File: src/rtl/lap_stop_watch.sv
// MM:SS stopwatch with an internal one-second prescaler, split (frozen) display
// and a first-word-fall-through lap FIFO drained by the display/UART logic.
module lap_stop_watch #(
  parameter int CYCLES_PER_SEC = 1000,
  parameter int MAX_MINUTES    = 59,
  parameter int MIN_W          = 6,
  parameter int LAP_DEPTH      = 4
) (
  input  logic                             clk,
  input  logic                             rst,
  input  logic                             stop_watch_en,
  input  logic                             start_stop_button,
  input  logic                             lap_button,
  input  logic                             clear_button,
  input  logic                             lap_rd_en,
  output logic [MIN_W-1:0]                 o_minutes,
  output logic [5:0]                       o_seconds,
  output logic                             o_running,
  output logic                             o_frozen,
  output logic                             lap_valid,
  output logic [MIN_W-1:0]                 lap_minutes,
  output logic [5:0]                       lap_seconds,
  output logic [$clog2(LAP_DEPTH+1)-1:0]   lap_count,
  output logic                             lap_overflow,
  output logic                             stop_watch_ack_flag
);

  localparam int PW = $clog2(CYCLES_PER_SEC);
  localparam int AW = $clog2(LAP_DEPTH);
  localparam int CW = $clog2(LAP_DEPTH + 1);
  localparam logic [PW-1:0]    PRESC_LAST = PW'(CYCLES_PER_SEC - 1);
  localparam logic [MIN_W-1:0] MIN_LAST   = MIN_W'(MAX_MINUTES);
  localparam logic [CW-1:0]    DEPTH_C    = CW'(LAP_DEPTH);

  typedef enum logic [1:0] {
    S_IDLE   = 2'd0,
    S_RUN    = 2'd1,
    S_SPLIT  = 2'd2,
    S_PAUSED = 2'd3
  } state_e;

  state_e           state_q, state_d;
  logic [PW-1:0]    presc_q, presc_d;
  logic [MIN_W-1:0] min_q, min_d;
  logic [5:0]       sec_q, sec_d;
  logic [MIN_W-1:0] frz_min_q, frz_min_d;
  logic [5:0]       frz_sec_q, frz_sec_d;
  logic [AW-1:0]    wr_ptr_q, wr_ptr_d;
  logic [AW-1:0]    rd_ptr_q, rd_ptr_d;
  logic [CW-1:0]    count_q, count_d;
  logic             ovf_q, ovf_d;
  logic             ack_q, ack_d;
  logic [MIN_W-1:0] min_mem_q [LAP_DEPTH];
  logic [5:0]       sec_mem_q [LAP_DEPTH];

  logic act_clear, act_start, act_lap;
  logic counting, tick;
  logic fifo_full, fifo_empty, do_push, do_pop;

  // Only the highest-priority pressed button is considered; if it is not
  // meaningful in the current state, the cycle carries no action at all.
  always_comb begin
    act_clear = 1'b0;
    act_start = 1'b0;
    act_lap   = 1'b0;
    if (stop_watch_en) begin
      if (clear_button) begin
        act_clear = (state_q == S_PAUSED);
      end else if (start_stop_button) begin
        act_start = 1'b1;
      end else if (lap_button) begin
        act_lap = (state_q == S_RUN) || (state_q == S_SPLIT);
      end
    end
  end

  always_comb begin
    state_d = state_q;
    if (act_clear) begin
      state_d = S_IDLE;
    end else if (act_start) begin
      case (state_q)
        S_IDLE:   state_d = S_RUN;
        S_RUN:    state_d = S_PAUSED;
        S_SPLIT:  state_d = S_PAUSED;
        S_PAUSED: state_d = S_RUN;
        default:  state_d = S_IDLE;
      endcase
    end else if (act_lap) begin
      state_d = S_SPLIT;
    end
  end

  assign counting = stop_watch_en && ((state_q == S_RUN) || (state_q == S_SPLIT));
  assign tick     = counting && (presc_q == PRESC_LAST);

  always_comb begin
    presc_d = presc_q;
    if (act_clear || tick) begin
      presc_d = '0;
    end else if (counting) begin
      presc_d = presc_q + 1'b1;
    end
  end

  always_comb begin
    min_d = min_q;
    sec_d = sec_q;
    if (act_clear) begin
      min_d = '0;
      sec_d = '0;
    end else if (tick) begin
      if (sec_q == 6'd59) begin
        sec_d = '0;
        min_d = (min_q == MIN_LAST) ? '0 : min_q + 1'b1;
      end else begin
        sec_d = sec_q + 1'b1;
      end
    end
  end

  // Capture takes the pre-tick counter value, matching what the FIFO stores.
  always_comb begin
    frz_min_d = frz_min_q;
    frz_sec_d = frz_sec_q;
    if (act_clear) begin
      frz_min_d = '0;
      frz_sec_d = '0;
    end else if (act_lap) begin
      frz_min_d = min_q;
      frz_sec_d = sec_q;
    end
  end

  assign fifo_empty = (count_q == '0);
  assign fifo_full  = (count_q == DEPTH_C);
  assign do_pop     = stop_watch_en && lap_rd_en && !fifo_empty && !act_clear;
  assign do_push    = act_lap && (!fifo_full || do_pop);

  always_comb begin
    wr_ptr_d = wr_ptr_q;
    rd_ptr_d = rd_ptr_q;
    count_d  = count_q;
    ovf_d    = ovf_q;
    if (act_clear) begin
      wr_ptr_d = '0;
      rd_ptr_d = '0;
      count_d  = '0;
      ovf_d    = 1'b0;
    end else begin
      if (do_push) wr_ptr_d = wr_ptr_q + 1'b1;
      if (do_pop)  rd_ptr_d = rd_ptr_q + 1'b1;
      count_d = count_q + {{(CW-1){1'b0}}, do_push} - {{(CW-1){1'b0}}, do_pop};
      if (act_lap && fifo_full && !do_pop) ovf_d = 1'b1;
    end
  end

  assign ack_d = stop_watch_en ? act_clear : ack_q;

  always_ff @(posedge clk) begin
    if (rst) begin
      state_q   <= S_IDLE;
      presc_q   <= '0;
      min_q     <= '0;
      sec_q     <= '0;
      frz_min_q <= '0;
      frz_sec_q <= '0;
      wr_ptr_q  <= '0;
      rd_ptr_q  <= '0;
      count_q   <= '0;
      ovf_q     <= 1'b0;
      ack_q     <= 1'b0;
    end else begin
      state_q   <= state_d;
      presc_q   <= presc_d;
      min_q     <= min_d;
      sec_q     <= sec_d;
      frz_min_q <= frz_min_d;
      frz_sec_q <= frz_sec_d;
      wr_ptr_q  <= wr_ptr_d;
      rd_ptr_q  <= rd_ptr_d;
      count_q   <= count_d;
      ovf_q     <= ovf_d;
      ack_q     <= ack_d;
    end
  end

  // Lap storage carries no reset; empty entries are masked at the outputs.
  always_ff @(posedge clk) begin
    if (!rst && do_push) begin
      min_mem_q[wr_ptr_q] <= min_q;
      sec_mem_q[wr_ptr_q] <= sec_q;
    end
  end

  assign o_minutes           = (state_q == S_SPLIT) ? frz_min_q : min_q;
  assign o_seconds           = (state_q == S_SPLIT) ? frz_sec_q : sec_q;
  assign o_running           = (state_q == S_RUN) || (state_q == S_SPLIT);
  assign o_frozen            = (state_q == S_SPLIT);
  assign lap_valid           = !fifo_empty;
  assign lap_minutes         = fifo_empty ? '0 : min_mem_q[rd_ptr_q];
  assign lap_seconds         = fifo_empty ? '0 : sec_mem_q[rd_ptr_q];
  assign lap_count           = count_q;
  assign lap_overflow        = ovf_q;
  assign stop_watch_ack_flag = ack_q;

endmodule

File: config.mk
export PLATFORM = asap7
export DESIGN_NAME = lap_stop_watch
export DESIGN_NICKNAME = d
export VERILOG_FILES = /design/src/rtl/lap_stop_watch.sv
export SDC_FILE = /design/constraint.sdc
export NUM_CORES = 1
export LEC_CHECK = 0
export CORE_ASPECT_RATIO = 2
export CORE_MARGIN = 1
export CORE_UTILIZATION = 45
export CORNER = TC
export DETAILED_ROUTE_END_ITERATION = 7
export DONT_BUFFER_PORTS = 1
export SYNTH_ARGS = -nofsm -noshare
export SYNTH_HDL_FRONTEND = slang
export SYNTH_SLANG_ARGS = --single-unit
File: constraint.sdc
# times in ps, capacitances in fF
create_clock -name clk -period 514 [get_ports clk]
set_input_delay 0 -clock clk [delete_from_list [all_inputs] [get_ports clk]]
set_output_delay 0 -clock clk [all_outputs]
set_load 5 [all_outputs]
Word-level counts from Yosys, hierarchy flattened
Memories as Yosys holds them, arrays and structs flattened. A register that Yosys moved wholly into a read port is not among the register bits.
Cells that the tools add are included.
W data, S select, Z words.
{ "word_totals": {"word_cells": 76, "n_memories": 2, "ramBits": 48, "reg_bits": 45} }
{ "classes": {"reduce_logical": 25, "n_mux": 24, "n_addsub": 7, "n_eq_ne": 7} }
{ "memory_table": {"columns": ["name", "depth", "word_bits", "read_ports", "rd_ports_with_merged_regs", "wr", "line", "source"], "rows": [
  ["min_mem_q", 4, 6, 1, 1, 1, "53", "logic [MIN_W-1:0] min_mem_q [LAP_DEPTH];"],
  ["sec_mem_q", 4, 6, 1, 1, 1, "54", "logic [5:0] sec_mem_q [LAP_DEPTH];"]
]} }
{ "ops": {"columns": ["cell", "n"], "rows": [
  ["$mux W6", 6],
  ["$add A6 B1 Y6 const B", 2],
  ["$eq A6 B6 Y1 const B", 2],
  ["$mux W2", 6],
  ["$mux W1", 11],
  ["$add A10 B1 Y10 const B", 1],
  ["$eq A10 B10 Y1 const B", 1],
  ["$logic_and A1 B1 Y1", 9],
  ["$reduce_or A2 Y1", 4],
  ["$logic_not A1 Y1", 5],
  ["$add A2 B1 Y2 const B", 2],
  ["$eq A2 B2 Y1 const B", 2],
  ["$pmux W2 S2", 1],
  ["$add A3 B1 Y3", 1],
  ["$eq A3 B3 Y1 const B", 1],
  ["$logic_not A3 Y1", 1],
  ["$logic_or A1 B1 Y1", 3],
  ["$sub A3 B1 Y3", 1],
  ["$eq A2 B1 Y1 const B", 1],
  ["$logic_not A2 Y1", 1],
  ["$reduce_and A2 Y1", 1],
  ["$reduce_bool A2 Y1", 1]
]} }

Longest topological paths before layout
Gate-level depths: netlist of the first run.
{ "logic_depth": {"depth_word": 10, "ltp_mapped": 9} }

Worst setup path before layout of the first run
Ideal clock, no wire load.
{ "synth_path": {"path_type": "reg2reg", "from": "register state_q[0]", "to": "register count_q[2], in the netlist lap_count[2]", "synth_period_minus_slack_ps": 379.2, "stages_incl_launch_ff": 10, "slack_ps": 134.8, "arrival_ps": 361.9, "path_cell_list": "DFFHQNx1 XNOR2x1 OR5x1 BUFx3 BUFx2 AND3x1 FAx1 XNOR2x2 XNOR2x2 AND2x2"} }
{ "synth_between": {"elab_chain_cells": 9, "word_cells_on_any_way": 17} }
{ "synth_rtl": {"columns": ["item", "line", "source"], "rows": [
  ["start, declared", "42", "state_e state_q, state_d;"],
  ["start signal, assigned", "174", "state_q <= state_d;"],
  ["$eq A2 B1 Y1 (tied with other cells)", "72", "act_lap = (state_q == S_RUN) || (state_q == S_SPLIT);"],
  ["$logic_or A1 B1 Y1 / $mux W1 (equally long branches)", "72, 67", null],
  ["$mux W1, on equally long branches", "71, 66", null],
  ["$mux W1 / $logic_not A1 Y1 (equally long branches)", "69, 137", null],
  ["$mux W1 / $logic_and A1 B1 Y1 (equally long branches)", "67, 137", null],
  ["$mux W1 / $logic_or A1 B1 Y1 (equally long branches)", "66, 138", null],
  ["$logic_and A1 B1 Y1", "138", "assign do_push = act_lap && (!fifo_full || do_pop);"],
  ["$add A3 B1 Y3", "153", "count_d = count_q + {{(CW-1){1'b0}}, do_push} - {{(CW-1){1'b0}}, do_pop};"],
  ["$sub A3 B1 Y3", "153", null],
  ["end signal, assigned", "182", "count_q <= count_d;"],
  ["end, declared", "50", "logic [CW-1:0] count_q, count_d;"]
]} }
Parallel ways exist; a longest one is shown, timed or not.
A chain may end at the register's enable or synchronous reset.

Final worst setup path of the first run
{ "layout_path": {"from": "register state_q[0]", "to": "register wr_ptr_q[1]"} }
{ "layout_between": {"elab_chain_cells": 7, "word_cells_on_any_way": 15} }
{ "layout_rtl": {"columns": ["item", "line", "source"], "rows": [
  ["$eq A2 B1 Y1 / $eq A2 B2 Y1 (equally long branches)", null, null],
  ["$logic_or A1 B1 Y1 *", null, null],
  ["via o_running", "18", "output logic o_running,"],
  ["$mux W1 *", "71", "end else if (lap_button) begin"],
  ["$mux W1 *", "69", "end else if (start_stop_button) begin"],
  ["$mux W1 *", "67", "if (clear_button) begin"],
  ["$mux W1 *", "66", "if (stop_watch_en) begin"],
  ["$logic_and A1 B1 Y1 *", "138", null],
  ["end signal, assigned", "180", "wr_ptr_q <= wr_ptr_d;"],
  ["end, declared", "48", "logic [AW-1:0] wr_ptr_q, wr_ptr_d;"]
]} }
The timed path passes the listed nets; every way through them passes the cells marked *.

==> results of run 1 <==
sequential cells by signal, indices dropped and copies added (netlist names), named ones only:
signal and count:
sec_mem_q 24, lap_count 3, presc_q 10, min_mem_q 24, frz_min_q 6, state_q 2
stop_watch_ack_flag 1, min_q 6, sec_q 6, lap_overflow 1, wr_ptr_q 2, rd_ptr_q 2
frz_sec_q 6
routing by layer:
metal	vias to the layer above	global-route usage
M5	0	0.0240
M4	39	0.0185
M1	1763	-
M3	144	0.170
M6	0	0
M2	2389	0.144
M7	-	0
cell usage after synthesis:
| master | n | area share |
|---|---|---|
| XOR2x2 | 2 | 0.0047 |
| OA31x2 | 1 | 0.0032 |
| XNOR2x2 | 8 | 0.019 |
| AND4x1 | 4 | 0.0060 |
| BUFx2 | 27 | 0.029 |
| OAI21x1 | 5 | 0.0086 |
| OR4x1 | 12 | 0.018 |
| FAx1 | 1 | 0.0030 |
| INVx2 | 1 | 0.00086 |
| AO211x2 | 1 | 0.0035 |
| AOI21x1 | 29 | 0.050 |
| NOR3x1 | 1 | 0.0024 |
| AOI221x1 | 1 | 0.0030 |
| AO32x1 | 1 | 0.0017 |
| AO21x1 | 3 | 0.0039 |
| AND3x1 | 31 | 0.040 |
| OR2x2 | 6 | 0.0078 |
| BUFx3 | 3 | 0.0039 |
| NAND2x1 | 92 | 0.12 |
| OR3x1 | 14 | 0.018 |
| XNOR2x1 | 1 | 0.0026 |
| OA211x2 | 42 | 0.072 |
| BUFx6f | 2 | 0.0043 |
| NAND3x1 | 1 | 0.0024 |
| AND2x2 | 24 | 0.031 |
| OR5x1 | 6 | 0.010 |
| INVx1 | 54 | 0.035 |
| DFFHQNx1 | 95 | 0.41 |
| AND5x1 | 1 | 0.0017 |
| OA21x2 | 53 | 0.080 |
| BUFx4f | 1 | 0.0017 |
| NOR2x1 | 2 | 0.0026 |
cell families (layout without fill, tap and decap cells):
group / count (synthesis) / in the layout / share of synthesized area
simple gates: 194 / 194 / 0.260
compound gates: 136 / 136 / 0.226
flops: 95 / 95 / 0.410
buf+inv: 88 / 89 / 0.0748
xor+xnor: 11 / 11 / 0.0263
fa+ha+maj: 1 / 1 / 0.00302
power by group through the flow:
stage | combinational, mW | sequential (mW) | clock [mW]
floorplan | 0.128 | 0.253 | 0
global placement | 0.135 | 0.255 | 0
detailed placement | 0.136 | 0.256 | 0
CTS | 0.139 | 0.246 | 0.155
global route | 0.142 | 0.246 | 0.161
finish | 0.136 | 0.246 | 0.154
repair_timing:
item                      CTS  global route
hold endpoints to repair   14             0
hold buffers               18             0
gates resized for setup     0             0
metrics by stage:
step / total power [mW] / instance area (µm²) / setup WS, ps
global placement: 0.391 / 68.7 / 161
finish: 0.536 / 72.2 / 148
global route: 0.550 / 72.2 / 137
floorplan: 0.381 / 67.6 / 135
CTS: 0.540 / 72.2 / 151
detailed placement: 0.392 / 68.7 / 154
worst max-delay path, delay by kind of cell (launching register included):
kind	cells	cell delay, ps
AND/OR/NAND/NOR	3	152
flip-flops	1	73
AO/OA/AOI/OAI	1	54
XOR/XNOR	1	38
buffers and inverters	1	27
how the worst max path moves through the flow:
stage	to	slack, ps	cells after the start
2_1_floorplan	lap_count[2]	135	9
3_3_place_gp	sec_mem_q[3][1]	161	6
3_5_place_dp	sec_mem_q[3][4]	154	6
4_1_cts	wr_ptr_q[1]	151	6
5_1_grt	wr_ptr_q[1]	137	6
6_report	wr_ptr_q[1]	148	6
area by class of cell:
class,count,area share
clock buffer,11,0.0248
clock inverter,4,0.00545
inverter,55,0.0335
multi-input combinational,342,0.482
sequential,95,0.384
tap,126,0.0509
timing repair buffer,19,0.0194
==> run_results.csv, run 1 <==
group,metric,value,unit
finish,layout_commonest_cell,"DFFHQNx1",
timing,setup-tns-final,0,ps
pwr,clkPwrFrac,0.288,
global_route,grtUsageTotal,0.0742,
finish,nNetsFinal,530,
clocking,numCtsBuffers,9,
pwr,p_comb_frac,0.254,
pwr,p_switching,0.171,mW
finish,final_cells,652,
global_route,grt_pass1_vias,4039,
finish,drive_above_1_share,0.329,
logic_synthesis,syn-num-nets,533,
global_route,grt_overflow_total,0,
worst_setup_path,path_max_fanout,14,
worst_setup_path,crit_chain,"XNOR2x1 > INVx2 > AND5x1 > OA211x2 > NAND2x1 > NAND2x1",
drt,num_vias,4335,
logic_synthesis,netlist_area,67.6,µm²
drt,wl_m4,57,µm
worst_setup_path,critPathLaunch,"state_q[0]",
placement,dp_cells,619,
clocking,clk_pin_slew,29,ps
finish,area_growth,6.86,%
worst_setup_path,crit_type,"flop to flop",
pwr,swShare,0.318,
drt,routedWlPerCell,1.88,µm
timing,slew_headroom,0.296,
drt,vias_per_cell,6.65,
finish,fill_cells,782,
die,initial_core_util,0.460,
clocking,clk_path_buf_depth,2,
placement,dpl.hpwl,903,µm
pwr,vdd_ir_drop_max,3.13,mV
finish,fin_util,0.492,
die,dieHeight,19.3,µm
worst_setup_path,r2r_setup_slack,148,ps
worst_setup_path,cpMostUsedCell,"NAND2x1",
outcome,status,"finished, final reports clean",
worst_setup_path,r2r_end,"wr_ptr_q[1]",
logic_synthesis,synth_cell_types,32,
clocking,clock_sinks,95,
clocking,clock_latency,67,ps
timing,slew_violations,0,
min_path,holdPathStages,5,
timing,rsz0062_at_grt,"false",
drt,top_layer_used,"M5",
worst_setup_path,crit_arrival,417,ps
worst_setup_path,ff2ff_path_depth,6,
timing,finalHoldViolCount,0,
pwr,powerDensity,7410,nW/µm²
pwr,leakagePower,70.0,nW
drt,drtIter0Drc,50,
die,die_width,10.7,µm
drt,drc,0,
global_route,grt_first_pass_wirelength,1930,µm
clocking,htreeDepth,3,
worst_setup_path,worst_ep_required_time,564,ps
timing,fmax,2730,MHz
finish,layout_common_cells,"DFFHQNx1 (94), NAND2x1 (92), INVx1 (54), OA21x2 (53), OA211x2 (42)",
finish,seq_area,27.7,µm²
job,cap_violations,0,
die,design.core.area,147,µm²
die,die_area,206,µm²
die,io_pins,39,
clocking,post-cts-setup-buffers,0,
finish,diodes,0,
drt,firstDrtPassIters,4,
worst_setup_path,end_kind,"flop",
drt,wl_m2,445,µm
clocking,cts_tree,"built",
worst_setup_path,cpMaxStageDelayCell,"DFFHQNx1",
timing,fin_crit_sh,0.712,
placement,portBuffers,0,
timing,whs,4.64,ps
logic_synthesis,ys_seq_area_frac,0.410,
finish,multi_input_area,34.8,µm²
timing,finalSetupViolCount,0,
logic_synthesis,synth_cells,525,
drt,ant_nets,0,
placement,place.gp.congestion,0.525,
clocking,root_buffer,"BUFx4",
min_path,hp-start,"stop_watch_en",
logic_synthesis,ys_ff_latch,95,
global_route,grt_max_degree,49,
worst_setup_path,max_stage_delay,73,ps
logic_synthesis,synth.avg_cell_area,0.129,µm²
timing,fin_crit,366,ps
drt,finalWirelength,1220,µm
min_path,hold_end,"stop_watch_ack_flag",
logic_synthesis,yosys_warnings,1,
timing,clock_skew,5.02,ps
pwr,seq_power_share,0.459,
die,rows,63,
pwr,p_int,0.365,mW
min_path,min_path_type,"input pin to flop",
timing,worst_slew_pin_slew,225,ps
worst_setup_path,worst_setup_path_start_kind,"flop",
drt,routed-wl-m3,685,µm
worst_setup_path,crit-reg2reg-launch,"state_q[0]",
No activity file was read; power rests on OpenSTA's default activity.
==> inputs of run 2 (changes only) <==
--- a/config.mk
+++ b/config.mk
@@ -5,6 +5,7 @@
 export SDC_FILE = /design/constraint.sdc
 export NUM_CORES = 1
 export LEC_CHECK = 0
+export ABC_AREA = 1
 export CORE_ASPECT_RATIO = 2
 export CORE_MARGIN = 1
 export CORE_UTILIZATION = 45
==> constraint.sdc (replaced) <==
# times in ps, capacitances in fF
create_clock -name clk -period 340 [get_ports clk]
set_input_delay 0 -clock clk [delete_from_list [all_inputs] [get_ports clk]]
set_output_delay 0 -clock clk [all_outputs]
set_load 5 [all_outputs]
==> run_results.csv, run 2 <==
group,metric,value,unit
die,die_area,230,µm²
drt,firstDrtPassIters,3,
drt,wl_m4,82,µm
worst_setup_path,cpMostUsedCell,"NOR2x1",
worst_setup_path,crit_arrival,387,ps
logic_synthesis,yosys_most_used_dff,"DFFHQNx1",
logic_synthesis,syn-num-nets,626,
min_path,min_path_type,"input pin to flop",
clocking,cts_tree,"built",
job,cap_violations,0,
timing,finalHoldViolCount,0,
worst_setup_path,worst_ep_required_time,395,ps
timing,slew_violations,0,
worst_setup_path,crit_type,"flop to flop",
pwr,powerDensity,10100,nW/µm²
drt,drc,0,
finish,layout_commonest_cell,"AO21x1",
drt,drtIter0Drc,96,
worst_setup_path,end_kind,"flop",
die,io_pins,39,
drt,wl_m2,590,µm
finish,nNetsFinal,625,
worst_setup_path,crit_buf_inv,2,
logic_synthesis,synth_cells,618,
global_route,grtUsageTotal,0.0832,
clocking,htreeDepth,3,
finish,layout_common_cells,"AO21x1 (127), DFFHQNx1 (95), NOR2x1 (58), INVx1 (50)",
logic_synthesis,synth-async-reset-ratio,0,
global_route,grt_pass1_vias,4737,
finish,fill_cells,896,
worst_setup_path,crit_chain,"NOR2x1 > INVx1 > NOR2x1 > OAI21x1 > NAND2x2 > BUFx6f > NOR2x2 > XOR2x2 > NOR2x1",
timing,clock_skew,5.20,ps
global_route,grt_overflow_total,0,
worst_setup_path,cpMaxStageDelayCell,"DFFHQNx1",
worst_setup_path,max_stage_delay,71,ps
die,initial_core_util,0.455,
die,rows,68,
placement,place.gp.congestion,0.542,
clocking,numCtsBuffers,9,
clocking,clk_path_buf_depth,2,
logic_synthesis,synth.avg_cell_area,0.124,µm²
logic_synthesis,yosysTopAreaCell,"DFFHQNx1",
logic_synthesis,ys_seq_area_frac,0.361,
drt,num_vias,5057,
global_route,grt_first_pass_wirelength,2380,µm
drt,ant_nets,0,
die,dieHeight,20.5,µm
timing,slew_headroom,0.428,
finish,area_growth,7.01,%
global_route,grt_max_degree,51,
timing,fin_crit,333,ps
clocking,post-cts-setup-buffers,0,
pwr,total_power,0.827,mW
worst_setup_path,path_max_fanout,51,
die,die_width,11.2,µm
clocking,clock_sinks,95,
die,design.core.area,169,µm²
finish,diodes,0,
pwr,vdd_ir_drop_max,2.70,mV
drt,routed-wl-m3,820,µm
logic_synthesis,netlist_area,76.8,µm²
timing,setup-tns-final,0,ps
timing,worst_slew_pin_slew,183,ps
pwr,leakagePower,72.3,nW
outcome,status,"finished, final reports clean",
logic_synthesis,yosys_warnings,1,
logic_synthesis,synth_area_leaders,"DFFHQNx1 (36%), AO21x1 (14%), NOR2x1 (6.6%), OR4x1 (6.5%), NAND2x2 (5.9%)",
timing,fin_crit_sh,0.978,
logic_synthesis,yosys-top-cells-count,"AO21x1 (127), DFFHQNx1 (95), NOR2x1 (58)",
clocking,clk_pin_slew,29,ps
clocking,root_buffer,"BUFx4",
logic_synthesis,synth_cell_types,27,
logic_synthesis,ys_ff_latch,95,
drt,vias_per_cell,6.68,
placement,portBuffers,0,
finish,drive_above_1_share,0.176,
drt,routedWlPerCell,2.02,µm
finish,reg.largest.list,"min_mem_q (24), sec_mem_q (24), presc_q (10)",
timing,fmax,3010,MHz
placement,dpl.hpwl,1040,µm
worst_setup_path,worst_setup_path_start_kind,"flop",
timing,finalSetupViolCount,0,
worst_setup_path,crit_family,"simple AND/OR/NAND/NOR gates",
logic_synthesis,synth.top_cell.area_share,0.361,
drt,finalWirelength,1530,µm
clocking,clock_latency,68,ps
logic_synthesis,synth.most_common_cell,"AO21x1",
## run 2: cell count changes in the layout (fill, tap and decap cells not counted), moves of 8 or more
cell	before	now
AND2x2	24	10
AND3x1	31	12
AO21x1	3	127
BUFx3	1	20
NAND2x1	92	49
NAND2x2	0	31
NAND3x1	1	10
NOR2x1	2	58
OA211x2	42	1
OA21x2	53	2
OAI21x1	5	13
OR3x1	14	5
OR4x1	12	49
## run 2: layer usage
metal,track usage,up-vias,share of wire
M5,0.0242,0,0.022
M1,-,2069,-
M7,0,-,0
M4,0.0208,29,0.054
M2,0.177,2811,0.39
M3,0.180,148,0.54
M6,0,0,0
## run 2: worst paths after layout
kind	from	end	slack, ps	cells past startpoint
max	state_q[1]	wr_ptr_q[1]	7	9
min	stop_watch_en	stop_watch_ack_flag	3	5
max reg2reg	state_q[1]	wr_ptr_q[1]	7	9
min reg2reg	frz_sec_q[3]	frz_sec_q[3]	54	1
## run 2: repair_timing
action	in CTS	in global routing
hold endpoints to repair	79	0
resized for setup	0	1
hold buffers	12	0
setup endpoints to repair	0	13
## run 2: cell families after synthesis
logic type,after synthesis,share of synthesized area
simple gates,233,0.313
compound gates,181,0.228
buf+inv,100,0.0784
flops,95,0.361
xor+xnor,8,0.0167
fa+ha+maj,1,0.00266
## run 2: power breakdown
part	switching [mW]	internal, mW	leakage (nW)
registers	0.0129	0.361	20.6
clock network	0.123	0.0902	2.45
logic	0.159	0.0814	49.2
## run 2: area by class of cell
type,count,area (µm²),share of cell area
flip-flops and latches,95,27.7,0.337
multi-input cells,424,43.2,0.526
clock inverters,4,0.627,0.00763
clock buffers,11,1.47,0.0179
inverters,54,2.42,0.0295
repair buffers,33,2.77,0.0337
well taps,136,3.97,0.0483
## run 2: tightest hold or removal path: stages
cell and delay [ps]:
BUFx2 13, BUFx2 22, NOR2x1 12, OA21x2 23, BUFx2 17
## run 2: per-stage QoR
stage	area [µm²]	std cells	hold slack [ps]	setup WS [ps]	utilization
2_1_floorplan	76.8	618	18.5	9.33	-
3_3_place_gp	79.0	729	14.5	15.5	0.469
3_5_place_dp	79.0	729	14.0	12.6	0.469
4_1_cts	82.0	756	1.42	11.7	0.487
5_1_grt	82.1	757	0.186	-0.645	0.487
6_report	82.1	757	3.45	7.39	0.487
